The PDK used here is IHP SG13G2 with a modified .lib file: the timing, capacitance and power values were changed, while the .lef, .gds and wire RC files are unchanged. All results below are for the modified .lib, and differ from what the original PDK gives.

$ cat config.mk
export PLATFORM = ihp-sg13g2
export DESIGN_NAME = inst_buffer
export DESIGN_NICKNAME = d
export VERILOG_FILES = /design/src/rtl/inst_buffer_pkg.sv /design/src/rtl/inst_buffer.sv
export SDC_FILE = /design/constraint.sdc
export NUM_CORES = 2
export LEC_CHECK = 0
export BUFFER_PORTS_ARGS = -buffer_cell sg13g2_buf_2
export CAP_MARGIN = 15
export CORE_MARGIN = 20
export CORE_UTILIZATION = 54
export CTS_BUF_LIST = sg13g2_buf_2 sg13g2_buf_4 sg13g2_buf_8
export DETAILED_ROUTE_END_ITERATION = 8
export GPL_ROUTABILITY_DRIVEN = 0
export HOLD_SLACK_MARGIN = 0.02
export LIB_FILES = /design/modified/sg13g2_stdcell_typ_1p20V_25C.lib
export PLACE_DENSITY = 0.73
export SYNTH_ARGS = -nofsm -noshare
export SYNTH_HDL_FRONTEND = slang
export SYNTH_SLANG_ARGS = --single-unit
$ cat constraint.sdc
create_clock -name clock -period 2.7 [get_ports clock]
set_input_delay 0.54 -clock clock [delete_from_list [all_inputs] [get_ports clock]]
set_output_delay 0.54 -clock clock [all_outputs]
set_load 0.005 [all_outputs]
$ cat src/rtl/inst_buffer_pkg.sv
// Shared types for the fetch-to-dispatch instruction buffer.
// Holds the fetch packet layout, default sizes and the debug view.
package inst_buffer_pkg;

   localparam int NUM_WAYS        = 2;
   localparam int IB_DEPTH        = 16;
   localparam int IB_DEPTH_BITS   = $clog2(IB_DEPTH);
   localparam int NUM_SCALAR_BITS = $clog2(NUM_WAYS + 1);

   typedef struct packed {
      logic       taken;
      logic [1:0] ctr;
   } BP_PACKET;

   typedef struct packed {
      logic [31:0] inst;
      logic [31:0] PC;
      logic [31:0] NPC;
      BP_PACKET    bp_packet;
      logic [31:0] predicted_PC;
   } FETCH_PACKET;

   typedef struct packed {
      logic [IB_DEPTH_BITS-1:0] head;
      logic [IB_DEPTH_BITS-1:0] tail;
      logic [IB_DEPTH_BITS:0]   count;
   } IB_DEBUG;

endpackage

$ cat src/rtl/inst_buffer.sv
// N-wide circular instruction buffer between fetch and dispatch.
// Ports: clock/reset (sync, active-high); fetch_valid/fetch_packets in,
//   ib_spots out (free slots, max N); num_dispatched in (head prefix
//   consumed); restore_valid in (full flush); inst_buffer_instructions_valid
//   and inst_buffer_packets out (head window, lanes past valid are zero).
module inst_buffer
   import inst_buffer_pkg::*;
#(
   parameter int  N     = NUM_WAYS,
   parameter int  IB_SZ = IB_DEPTH,
   localparam int IDX   = $clog2(IB_SZ),
   localparam int CW    = IDX + 1,
   localparam int SW    = $clog2(N + 1)
) (
   input  logic                  clock,
   input  logic                  reset,
   input  logic [SW-1:0]         fetch_valid,
   input  FETCH_PACKET [N-1:0]   fetch_packets,
   output logic [SW-1:0]         ib_spots,
   input  logic [SW-1:0]         num_dispatched,
   input  logic                  restore_valid,
   output logic [SW-1:0]         inst_buffer_instructions_valid,
   output FETCH_PACKET [N-1:0]   inst_buffer_packets
`ifdef DEBUG
   ,
   output IB_DEBUG               ib_debug
`endif
);

   logic [IDX-1:0] head_q, head_d;
   logic [IDX-1:0] tail_q, tail_d;
   logic [CW-1:0]  count_q, count_d;
   logic [CW-1:0]  free;
   logic [SW-1:0]  accepted;
   logic [SW-1:0]  deq;
   FETCH_PACKET    entries_q [IB_SZ];

   function automatic logic [SW-1:0] min_sw(
      input logic [SW-1:0] a,
      input logic [SW-1:0] b
   );
      return (a < b) ? a : b;
   endfunction

   function automatic logic [SW-1:0] clamp_n(input logic [CW-1:0] v);
      return (v > CW'(N)) ? SW'(N) : SW'(v);
   endfunction

   // Spots use only the registered count: a same-cycle dequeue is not
   // credited, keeping dispatch off the fetch timing path.
   assign free                           = CW'(IB_SZ) - count_q;
   assign ib_spots                       = clamp_n(free);
   assign inst_buffer_instructions_valid = clamp_n(count_q);
   assign accepted = min_sw(fetch_valid, ib_spots);
   assign deq      = min_sw(num_dispatched, inst_buffer_instructions_valid);

   always_comb begin
      for (int i = 0; i < N; i++) begin
         inst_buffer_packets[i] = '0;
         if (SW'(i) < inst_buffer_instructions_valid)
            inst_buffer_packets[i] = entries_q[head_q + IDX'(i)];
      end
   end

   always_comb begin
      head_d  = head_q + IDX'(deq);
      tail_d  = tail_q + IDX'(accepted);
      count_d = count_q + CW'(accepted) - CW'(deq);
      if (restore_valid) begin
         head_d  = '0;
         tail_d  = '0;
         count_d = '0;
      end
   end

   always_ff @(posedge clock) begin
      if (reset) begin
         head_q  <= '0;
         tail_q  <= '0;
         count_q <= '0;
      end else begin
         head_q  <= head_d;
         tail_q  <= tail_d;
         count_q <= count_d;
      end
   end

   // Contents are never cleared; the count masks stale entries.
   always_ff @(posedge clock) begin
      if (!reset && !restore_valid) begin
         for (int i = 0; i < N; i++) begin
            if (SW'(i) < accepted)
               entries_q[tail_q + IDX'(i)] <= fetch_packets[i];
         end
      end
   end

`ifdef DEBUG
   assign ib_debug = '{head: head_q, tail: tail_q, count: count_q};
`endif

endmodule

$ cat ihp-sg13g2_excerpts/config.mk
# Excerpt of ihp-sg13g2/config.mk
# The design's config.mk overrides what is set with ?=.
export DONT_USE_CELLS += \
sg13g2_lgcp_1 \
sg13g2_sighold \
sg13g2_slgcp_1 \
sg13g2_dfrbp_2
export IO_PLACER_V ?= Metal2
export IO_PLACER_H ?= Metal3
export MIN_ROUTING_LAYER    ?= Metal2
export MAX_ROUTING_LAYER    ?= Metal5
$ cat ihp-sg13g2_excerpts/tech.lef
# Excerpt of ihp-sg13g2/lef/sg13g2_tech.lef
LAYER Metal1
  TYPE ROUTING ;
  DIRECTION HORIZONTAL ;
  PITCH 0.42 ;
  WIDTH 0.16 ;
END Metal1
LAYER Metal2
  TYPE ROUTING ;
  DIRECTION VERTICAL ;
  PITCH 0.48 ;
  WIDTH 0.20 ;
END Metal2
LAYER Metal3
  TYPE ROUTING ;
  DIRECTION HORIZONTAL ;
  PITCH 0.42 ;
  WIDTH 0.20 ;
END Metal3
LAYER Metal4
  TYPE ROUTING ;
  DIRECTION VERTICAL ;
  PITCH 0.48 ;
  WIDTH 0.20 ;
END Metal4
LAYER Metal5
  TYPE ROUTING ;
  DIRECTION HORIZONTAL ;
  PITCH 0.42 ;
  WIDTH 0.20 ;
END Metal5
# Excerpt of ihp-sg13g2/lef/sg13g2_stdcell.lef
SITE CoreSite
  CLASS CORE ;
  SIZE 0.48 BY 3.78 ;
END CoreSite
$ cat ihp-sg13g2_excerpts/setRC.tcl
# Excerpt of ihp-sg13g2/setRC.tcl
# Resistance in kohm and capacitance in pF, per um of wire. Final timing uses extracted values instead.
set_layer_rc -layer Metal2 -resistance 2.53519E-03 -capacitance 1.69121E-04
set_layer_rc -layer Metal3 -resistance 1.54329E-03 -capacitance 1.82832E-04
set_layer_rc -layer Metal4 -resistance 6.31424E-04 -capacitance 1.66454E-04
set_layer_rc -layer Metal5 -resistance 6.84051E-04 -capacitance 8.57431E-05
set_wire_rc -signal -resistance 2.07259E-03 -capacitance 1.73072E-04
set_wire_rc -clock -resistance 2.48603E-03 -capacitance 1.44812E-04
$ cat ihp-sg13g2_excerpts/modified/cells.lib
/* modified .lib (not the original values) */
/* Excerpt of the modified library that the flow read. It holds, for a selection of cell families,
   the type with the most instances after synthesis. Some cells of the worst setup path after
   synthesis are included. Some of that path's arcs have their delay table, with only the index
   points near the path's slews and loads. Where several tables fit an arc's edges, the slowest sets
   its delay; tables that set no delay on this path are left out. Further tables are examples, with
   their first few index points only. Everything else is left out. */
/* /design/modified/sg13g2_stdcell_typ_1p20V_25C.lib (modified) */
library (sg13g2_stdcell_typ_1p20V_25C) {
  delay_model : table_lookup;
  capacitive_load_unit (1,pf);
  leakage_power_unit : "1pW";
  time_unit : "1ns";
  voltage_unit : "1V";
  nom_voltage : 1.2;
  power_lut_template (POWER_7x7ds1) {
    variable_1 : input_transition_time;
    variable_2 : total_output_net_capacitance;
  }
  lu_table_template (TIMING_DELAY_7x7ds1) {
    variable_1 : input_net_transition;
    variable_2 : total_output_net_capacitance;
  }
  power_lut_template (passive_POWER_7x1ds1) {
    variable_1 : input_transition_time;
  }
  cell (sg13g2_a21oi_1) {
    area : 9.072;
    cell_leakage_power : 104.174;
    pin (Y) {
      direction : "output";
      function : "!((A1*A2)+B1)";
      timing () {
        related_pin : "A1";
        timing_sense : negative_unate;
        timing_type : combinational;
        cell_rise (TIMING_DELAY_7x7ds1) {
          index_1 ("0.0186, 0.0966, 0.174");
          index_2 ("0.001, 0.0234");
          values ( \
            "0.0445647, 0.169768", \
            "0.0690154, 0.200604", \
            "0.0823998, 0.226529" \
          );
        }
      }
      internal_power () {
        related_pin : "B1";
        rise_power (POWER_7x7ds1) {
          index_1 ("0.0186, 0.0966");
          index_2 ("0.001, 0.0234");
          values ( \
            "0.00158744, 0.00190417", \
            "0.00154536, 0.00172801" \
          );
        }
      }
    }
    pin (A1) {
      direction : "input";
      capacitance : 0.00403865;
    }
    pin (A2) {
      direction : "input";
      capacitance : 0.00408632;
    }
    pin (B1) {
      direction : "input";
      capacitance : 0.00385691;
    }
  }
  cell (sg13g2_and2_1) {
    area : 9.072;
    cell_leakage_power : 247.698;
    pin (X) {
      direction : "output";
      function : "(A*B)";
      timing () {
        related_pin : "B";
        timing_sense : positive_unate;
        timing_type : combinational;
        cell_fall (TIMING_DELAY_7x7ds1) {
          index_1 ("0.0186, 0.0966, 0.174");
          index_2 ("0.001, 0.0234, 0.039");
          values ( \
            "0.0509992, 0.0979109, 0.127005", \
            "0.0808137, 0.128664, 0.157878", \
            "0.100315, 0.149285, 0.178598" \
          );
        }
      }
    }
    pin (A) {
      direction : "input";
      capacitance : 0.00254256;
    }
    pin (B) {
      direction : "input";
      capacitance : 0.00253612;
    }
  }
  cell (sg13g2_buf_1) {
    area : 7.2576;
    cell_leakage_power : 198.571;
    pin (X) {
      direction : "output";
      function : "A";
    }
    pin (A) {
      direction : "input";
      capacitance : 0.0026029;
    }
  }
  cell (sg13g2_buf_4) {
    area : 14.5152;
    pin (X) {
      direction : "output";
      function : "A";
      timing () {
        related_pin : "A";
        timing_sense : positive_unate;
        timing_type : combinational;
        cell_rise (TIMING_DELAY_7x7ds1) {
          index_1 ("0.0186, 0.0966, 0.174");
          index_2 ("0.001, 0.0936");
          values ( \
            "0.0822007, 0.169908", \
            "0.130572, 0.219651", \
            "0.1648, 0.256747" \
          );
        }
      }
    }
    pin (A) {
      direction : "input";
      capacitance : 0.00425747;
    }
  }
  cell (sg13g2_dfrbpq_1) {
    area : 48.9888;
    cell_leakage_power : 592.199;
    pin (Q) {
      direction : "output";
      function : "IQ";
      timing () {
        related_pin : "CLK";
        timing_sense : non_unate;
        timing_type : rising_edge;
        cell_rise (TIMING_DELAY_7x7ds1) {
          index_1 ("0.0186, 0.0966");
          index_2 ("0.001, 0.0234");
          values ( \
            "0.134428, 0.190538", \
            "0.166739, 0.223344" \
          );
        }
      }
    }
    pin (CLK) {
      direction : "input";
      capacitance : 0.00404373;
      internal_power () {
        rise_power (passive_POWER_7x1ds1) {
          index_1 ("0.0186, 0.0966, 0.174");
          values ( \
            "0.00784323, 0.00756895, 0.0075877" \
          );
        }
      }
    }
    pin (D) {
      direction : "input";
      capacitance : 0.00207265;
    }
    pin (RESET_B) {
      direction : "input";
      capacitance : 0.00742652;
    }
    ff (IQ,IQN) {
      clear : "RESET_B'";
      clocked_on : "CLK";
      next_state : "D";
    }
  }
  cell (sg13g2_inv_1) {
    area : 5.4432;
    cell_leakage_power : 99.5451;
    pin (Y) {
      direction : "output";
      function : "!(A)";
      timing () {
        related_pin : "A";
        timing_sense : negative_unate;
        timing_type : combinational;
        cell_rise (TIMING_DELAY_7x7ds1) {
          index_1 ("0.0186, 0.0966, 0.174");
          index_2 ("0.001, 0.0234, 0.039");
          values ( \
            "0.01748, 0.0721624, 0.108916", \
            "0.0338584, 0.108272, 0.146491", \
            "0.0420404, 0.136876, 0.179551" \
          );
        }
      }
    }
    pin (A) {
      direction : "input";
      capacitance : 0.00355564;
    }
  }
  cell (sg13g2_mux2_1) {
    area : 18.144;
    cell_leakage_power : 337.484;
    pin (X) {
      direction : "output";
      function : "(!S*A0)+(S*A1)";
      internal_power () {
        related_pin : "S";
        rise_power (POWER_7x7ds1) {
          index_1 ("0.0186, 0.0966, 0.174");
          index_2 ("0.001, 0.0234");
          values ( \
            "0.00671681, 0.00699845", \
            "0.00664922, 0.00691658", \
            "0.00662613, 0.0068411" \
          );
        }
      }
    }
    pin (A0) {
      direction : "input";
      capacitance : 0.00328105;
    }
    pin (A1) {
      direction : "input";
      capacitance : 0.00340384;
    }
    pin (S) {
      direction : "input";
      capacitance : 0.00595937;
    }
  }
  cell (sg13g2_mux4_1) {
    area : 38.1024;
    pin (X) {
      direction : "output";
      function : "(A0*(!S0*!S1))+(A1*(S0*!S1))+(A2*(!S0*S1))+(A3*(S0*S1))";
      timing () {
        related_pin : "S0";
        timing_sense : negative_unate;
        timing_type : combinational;
        when : "(A2 * !A3 * S1)";
        cell_fall (TIMING_DELAY_7x7ds1) {
          index_1 ("0.174, 0.3294, 0.6408");
          index_2 ("0.001, 0.0234");
          values ( \
            "0.225926, 0.296148", \
            "0.258258, 0.328314", \
            "0.306561, 0.37685" \
          );
        }
      }
    }
    pin (A0) {
      direction : "input";
      capacitance : 0.00328323;
    }
    pin (A1) {
      direction : "input";
      capacitance : 0.00325649;
    }
    pin (A2) {
      direction : "input";
      capacitance : 0.00328164;
    }
    pin (A3) {
      direction : "input";
      capacitance : 0.00335452;
    }
    pin (S0) {
      direction : "input";
      capacitance : 0.00973356;
    }
    pin (S1) {
      direction : "input";
      capacitance : 0.0059213;
    }
  }
  cell (sg13g2_nand2_1) {
    area : 7.2576;
    cell_leakage_power : 126.743;
    pin (Y) {
      direction : "output";
      function : "!(A*B)";
      timing () {
        related_pin : "A";
        timing_sense : negative_unate;
        timing_type : combinational;
        cell_rise (TIMING_DELAY_7x7ds1) {
          index_1 ("0.0186, 0.0966, 0.174");
          index_2 ("0.001, 0.0234, 0.039");
          values ( \
            "0.027716, 0.10597, 0.158717", \
            "0.0533208, 0.158006, 0.212635", \
            "0.0660987, 0.199236, 0.260389" \
          );
        }
      }
    }
    pin (A) {
      direction : "input";
      capacitance : 0.00415574;
    }
    pin (B) {
      direction : "input";
      capacitance : 0.00428849;
    }
  }
  cell (sg13g2_nor2_1) {
    area : 7.2576;
    cell_leakage_power : 163.359;
    pin (Y) {
      direction : "output";
      function : "!(A+B)";
      timing () {
        related_pin : "A";
        timing_sense : negative_unate;
        timing_type : combinational;
        cell_rise (TIMING_DELAY_7x7ds1) {
          index_1 ("0.0186, 0.0966, 0.174");
          index_2 ("0.001, 0.0234");
          values ( \
            "0.0444648, 0.183292", \
            "0.0695472, 0.216282", \
            "0.0831761, 0.245068" \
          );
        }
      }
    }
    pin (A) {
      direction : "input";
      capacitance : 0.00301027;
    }
    pin (B) {
      direction : "input";
      capacitance : 0.00288987;
    }
  }
  cell (sg13g2_o21ai_1) {
    area : 9.072;
    cell_leakage_power : 134.238;
    pin (Y) {
      direction : "output";
      function : "!((A1+A2)*B1)";
      timing () {
        related_pin : "A1";
        timing_sense : negative_unate;
        timing_type : combinational;
        cell_rise (TIMING_DELAY_7x7ds1) {
          index_1 ("0.0186, 0.0966");
          index_2 ("0.001, 0.0234");
          values ( \
            "0.0554784, 0.18561", \
            "0.0791391, 0.212507" \
          );
        }
      }
    }
    pin (A1) {
      direction : "input";
      capacitance : 0.00387728;
    }
    pin (A2) {
      direction : "input";
      capacitance : 0.00384169;
    }
    pin (B1) {
      direction : "input";
      capacitance : 0.00369107;
    }
  }
  cell (sg13g2_or2_1) {
    area : 9.072;
    cell_leakage_power : 228.641;
    pin (X) {
      direction : "output";
      function : "(A+B)";
      timing () {
        related_pin : "A";
        timing_sense : positive_unate;
        timing_type : combinational;
        cell_rise (TIMING_DELAY_7x7ds1) {
          index_1 ("0.0186, 0.0966");
          index_2 ("0.001, 0.0234");
          values ( \
            "0.074404, 0.16149", \
            "0.12346, 0.211237" \
          );
        }
      }
    }
    pin (A) {
      direction : "input";
      capacitance : 0.00234531;
    }
    pin (B) {
      direction : "input";
      capacitance : 0.00218226;
    }
  }
  cell (sg13g2_tiehi) {
    area : 7.2576;
    cell_leakage_power : 97.551;
    pin (L_HI) {
      direction : "output";
      function : "1";
    }
  }
  cell (sg13g2_xnor2_1) {
    area : 14.5152;
    cell_leakage_power : 220.087;
    pin (Y) {
      direction : "output";
      function : "!(A^B)";
      timing () {
        related_pin : "A";
        timing_sense : non_unate;
        timing_type : combinational;
        cell_rise (TIMING_DELAY_7x7ds1) {
          index_1 ("0.0186, 0.0966, 0.174");
          index_2 ("0.001, 0.0234, 0.039");
          values ( \
            "0.0522203, 0.178958, 0.265293", \
            "0.0786603, 0.20984, 0.296524", \
            "0.0950853, 0.236512, 0.323945" \
          );
        }
      }
    }
    pin (A) {
      direction : "input";
      capacitance : 0.00556557;
    }
    pin (B) {
      direction : "input";
      capacitance : 0.00503743;
    }
  }
}
The following results are with the modified .lib, not the original.
# Use of the excerpt's cells after synthesis
[synth_cell_usage] lib_cell="mux2_1" count=3343 total_area_um2=60655.4
[synth_cell_usage] lib_cell="dfrbpq_1" count=2109 total_area_um2=103317.4
[synth_cell_usage] lib_cell="mux4_1" count=1113 total_area_um2=42408.0
[synth_cell_usage] lib_cell="a21oi_1" count=1055 total_area_um2=9571.0
[synth_cell_usage] lib_cell="nor2_1" count=745 total_area_um2=5406.9
[synth_cell_usage] lib_cell="and2_1" count=711 total_area_um2=6450.2
[synth_cell_usage] lib_cell="buf_1" count=669 total_area_um2=4855.3
[synth_cell_usage] lib_cell="buf_4" count=244 total_area_um2=3541.7
[synth_cell_usage] lib_cell="nand2_1" count=133 total_area_um2=965.3
[synth_cell_usage] lib_cell="o21ai_1" count=117 total_area_um2=1061.4
[synth_cell_usage] lib_cell="inv_1" count=30 total_area_um2=163.3
[synth_cell_usage] lib_cell="xnor2_1" count=10 total_area_um2=145.2
[synth_cell_usage] lib_cell="or2_1" count=9 total_area_um2=81.6
[synth_cell_usage] lib_cell="tiehi" count=1 total_area_um2=7.3
[synth_cell_usage] lib_cell="other types (25)" count=1047 total_area_um2=16585.5
[synth_cell_usage] lib_cell="total" count=11336 total_area_um2=255215.4

# Slew, load and delay along the worst setup path after synthesis
# Ideal clock, no wire load.
[synth_launch] kind="reg-to-output" launch_clock_arrival_ns=0.0000
[synth_arcs] lib_cell="dfrbpq_1" arc="CLK to Q" edge_in_out="rise to rise" in_slew_ns=0.0000 load_pF=0.0044 arc_delay_ns=0.1353 t_out_ns=0.1353
[synth_arcs] lib_cell="buf_4" arc="A to X" edge_in_out="rise to rise" in_slew_ns=0.0261 load_pF=0.0374 arc_delay_ns=0.1214 t_out_ns=0.2567
[synth_arcs] lib_cell="buf_8" arc="A to X" edge_in_out="rise to rise" in_slew_ns=0.0626 load_pF=0.0444 arc_delay_ns=0.1094 t_out_ns=0.3661
[synth_arcs] lib_cell="buf_4" arc="A to X" edge_in_out="rise to rise" in_slew_ns=0.0430 load_pF=0.0542 arc_delay_ns=0.1480 t_out_ns=0.5142
[synth_arcs] lib_cell="buf_2" arc="A to X" edge_in_out="rise to rise" in_slew_ns=0.0814 load_pF=0.0491 arc_delay_ns=0.1861 t_out_ns=0.7003
[synth_arcs] lib_cell="buf_2" arc="A to X" edge_in_out="rise to rise" in_slew_ns=0.1264 load_pF=0.1160 arc_delay_ns=0.3148 t_out_ns=1.0150
[synth_arcs] lib_cell="mux4_1" arc="S0 to X" edge_in_out="rise to fall" in_slew_ns=0.2832 load_pF=0.0032 arc_delay_ns=0.2556 t_out_ns=1.2706
[synth_arcs] lib_cell="mux4_1" arc="A1 to X" edge_in_out="fall to fall" in_slew_ns=0.0381 load_pF=0.0025 arc_delay_ns=0.1520 t_out_ns=1.4226
[synth_arcs] lib_cell="and2_1" arc="B to X" edge_in_out="fall to fall" in_slew_ns=0.0428 load_pF=0.0050 arc_delay_ns=0.0687 t_out_ns=1.4912
[synth_path_end] arrival_time_ns=1.4912 required_ns=2.1600 setup_slack_ns=0.6688

The following results are with the modified .lib, not the original.
==> flow_summary_export.csv <==
group,metric,value,unit
floorplan,num_rows,181,
clock_tree,cts_buffers,346,
setup_path,crit_path_end_kind,"primary output",
power,power_frac_comb,0.240,
setup_path,rrSetupSlack,-0.05,ns
timing,finalCriticalPeriod,3.19,ns
timing,worstMarginPinSlew,0.597,ns
detailed_routing,post-route-drc-count,0,
floorplan,die_x,727,um
cells_and_area,drive_above_1_share,0.162,
detailed_routing,totalWireLength,691000,um
cells_and_area,mostFrequentLayoutCells,"mux2_1 (3343), tiehi (2109), dfrbpq_1 (2102)",
setup_path,timing.rr.end,"entries_q[3][13]",
power,seq_power_share,0.487,
setup_path,cp.required,2.16,ns
synth,ys_ff_latch,2109,
timing,drv_fanout,2,
timing,relSlewSlack,0.762,
synth,synth_area_leaders,"dfrbpq_1 (40%), mux2_1 (24%), mux4_1 (17%)",
global_routing,antenna_found_initial,17,
timing,slew_viol_final,0,
power,p_int,50.3,mW
detailed_routing,wl_metal2,339000,um
floorplan,taps,0,
cells_and_area,syn_to_final_growth,17.8,%
cells_and_area,final_common_cell,"mux2_1",
detailed_routing,vias,108000,
timing,fin_skew,0.0284,ns
detailed_routing,drt_iter0_drc,7704,
global_routing,grt_pass1_wl,971000,um
synth,ys_types,39,
timing,finalSetupViolCount,241,
cells_and_area,fillers,21500,
power,p_sw_frac,0.296,
power,ir_worst_vdd,0.00541,V
synth,synth_flop_cell,"dfrbpq_1",
power,powerDensity,238,mW/mm^2
clock_tree,htree_levels,6,
global_routing,gr-usage-all-layers,0.160,
power,p_leak,20900,nW
setup_path,cp_max_fo,5,
flow_run,cap_violations,0,
floorplan,dieArea,0.529,mm^2
setup_path,regToRegStartpoint,"tail_q[1]",
floorplan,start_util,0.543,
floorplan,io-pin-count,535,
synth,synth_cells,11300,
timing,post-route-worst-setup-slack,-0.493,ns
detailed_routing,routed-wl-metal3,310000,um
detailed_routing,wl_metal4,40700,um
clock_tree,clk_latency,0.69,ns
setup_path,reg2reg_depth,9,
global_routing,grt_max_degree,17,
setup_path,critPathLaunchType,"flop",
placement,hpwl,533000,um
timing,timing.final.crit_share,1.18,
detailed_routing,vias_per_cell,6.98,
power,clkPwrFrac,0.273,
timing,rsz0062_at_grt,"true",
detailed_routing,drt_pass1_iterations,5,
setup_path,arrival,2.65,ns
synth,seq_area_frac_synth,0.405,
power,p_sw,21.2,mW
clock_tree,clock_sinks,2109,
placement,place.port_buffers,534,
detailed_routing,routedWlPerCell,44.8,um
floorplan,coreArea,0.470,mm^2
setup_path,path_class,"flop to primary output",
global_routing,grt_pass1_vias,108000,
timing,setup_tns,-36.41,ns
clock_tree,ctsRootBufferMaster,"buf_8",
floorplan,die_h,727,um
clock_tree,clockBufferDepth,4,
placement,place_ws,-0.352,ns
detailed_routing,top_layer,"Metal5",
synth,synth_area,0.255,mm^2
worst_hold_path,hold_depth,4,
timing,fmax,313,MHz
synth,synth_top_cell_by_area,"dfrbpq_1",
worst_hold_path,hp-start,"fetch_packets[169]",
cells_and_area,fin_nets,15700,
synth,post_synth.cell_area_avg,22.5,um^2
clock_tree,path_clk_slew,0.05,ns
synth,yosysWarnings,1,
worst_hold_path,hold_path.class,"primary input to flop",
outcome,violations,"max-fanout violations, negative setup slack",
global_routing,overflow,0,
clock_tree,cts_tree,"done",
synth,synth_top_cell_area_share,0.405,
timing,hold_violations,0,
worst_hold_path,holdPathEnd,"entries_q[0][38]",
outcome,status,"finished with violations",
detailed_routing,ant_nets,0,
## worst max-delay path by stage
| stage | startpoint | to | slack (ns) | depth (start not counted) |
|---|---|---|---|---|
| floorplan | head_q[0] | inst_buffer_packets[51] | 0.67 | 8 |
| global placement | head_q[0] | inst_buffer_packets[217] | -0.43 | 11 |
| detailed placement | head_q[0] | inst_buffer_packets[217] | -0.35 | 11 |
| CTS | head_q[0] | inst_buffer_packets[217] | -0.58 | 11 |
| global route | head_q[0] | inst_buffer_packets[217] | -0.71 | 11 |
| finish | head_q[0] | inst_buffer_packets[217] | -0.49 | 11 |
## sequential cells by signal, summed over array words and instances (netlist names)
register   flops
count_q        5
entries_q   2096
head_q         4
tail_q         4
## Yosys cell counts, drive strengths merged, types with 47 or more instances
master and number:
dfrbpq 2109, nor3 47, mux2 3343, a22oi 93, nand2 147, nor2 746
a21oi 1186, mux4 1113, o21ai 117, and2 712, buf 1557
## metrics by stage
step            util  area [um^2]  power [mW]  hold WS (ns)  instances
4_1_cts        0.627       295000        70.3        0.0209      15300
3_3_place_gp   0.597       280000        50.3         0.277      14800
6_report       0.640       301000        71.5         0.162      15400
2_1_floorplan      -       271000        45.1         0.267      13400
5_1_grt        0.640       301000        73.7        0.0192      15400
3_5_place_dp   0.597       281000        50.8         0.282      14800
## power groups by stage
stage / Combinational [mW] / Sequential [mW] / Clock, mW
floorplan: 10.7 / 34.4 / 0
global placement: 15.3 / 35.0 / 0
detailed placement: 15.6 / 35.2 / 0
CTS: 16.2 / 34.8 / 19.3
global route: 18.2 / 35.1 / 20.4
finish: 17.2 / 34.9 / 19.5
## cell type report
class | instances | area, um^2 | share of cell area
Clock buffer | 379 | 8900 | 0.0296
Tie cell | 2109 | 15300 | 0.0509
Timing Repair Buffer | 3149 | 40400 | 0.134
Inverter | 31 | 181 | 0.000604
Clock inverter | 1 | 10.9 | 0.0000362
Multi-Input combinational cell | 7638 | 132000 | 0.440
Sequential cell | 2109 | 103000 | 0.344
Antenna cell | 5 | 27.2 | 0.0000906
## routing by layer
metal / vias up / global-route usage
Metal4: 130 / 0.0130
Metal5: - / 0.000837
Metal2: 52500 / 0.376
Metal1: 50600 / -
Metal3: 4329 / 0.261
## worst max-delay path: stages, from the launching register on
cell      delay, ns
dfrbpq_2       0.20
buf_8          0.12
buf_16         0.10
buf_16         0.08
mux2_1         0.13
a221oi_1       0.35
inv_1          0.08
o21ai_1        0.25
o21ai_1        0.29
a22oi_1        0.16
nor2_2         0.10
buf_2          0.12
## kinds of logic (layout without fill, tap and decap cells)
group	count (synthesis)	in the layout	synth area share
xor+xnor	16	16	0.000910
buf+inv	1588	3560	0.0794
flops	2109	2109	0.405
compound gates	1434	1434	0.0552
simple gates	1732	1732	0.0558
other cells	1	2114	0.0000284
mux	4456	4456	0.404
## timing repair
| item | 4_1_cts | 5_1_grt |
|---|---|---|
| setup endpoints to repair | 263 | 295 |
| resized for setup | 397 | 648 |
| pin swaps | 6 | 66 |
| hold endpoints to repair | 185 | 53 |
| setup buffers | 21 | 53 |
| hold buffers | 164 | 38 |
(Power assumes the default switching activity.)
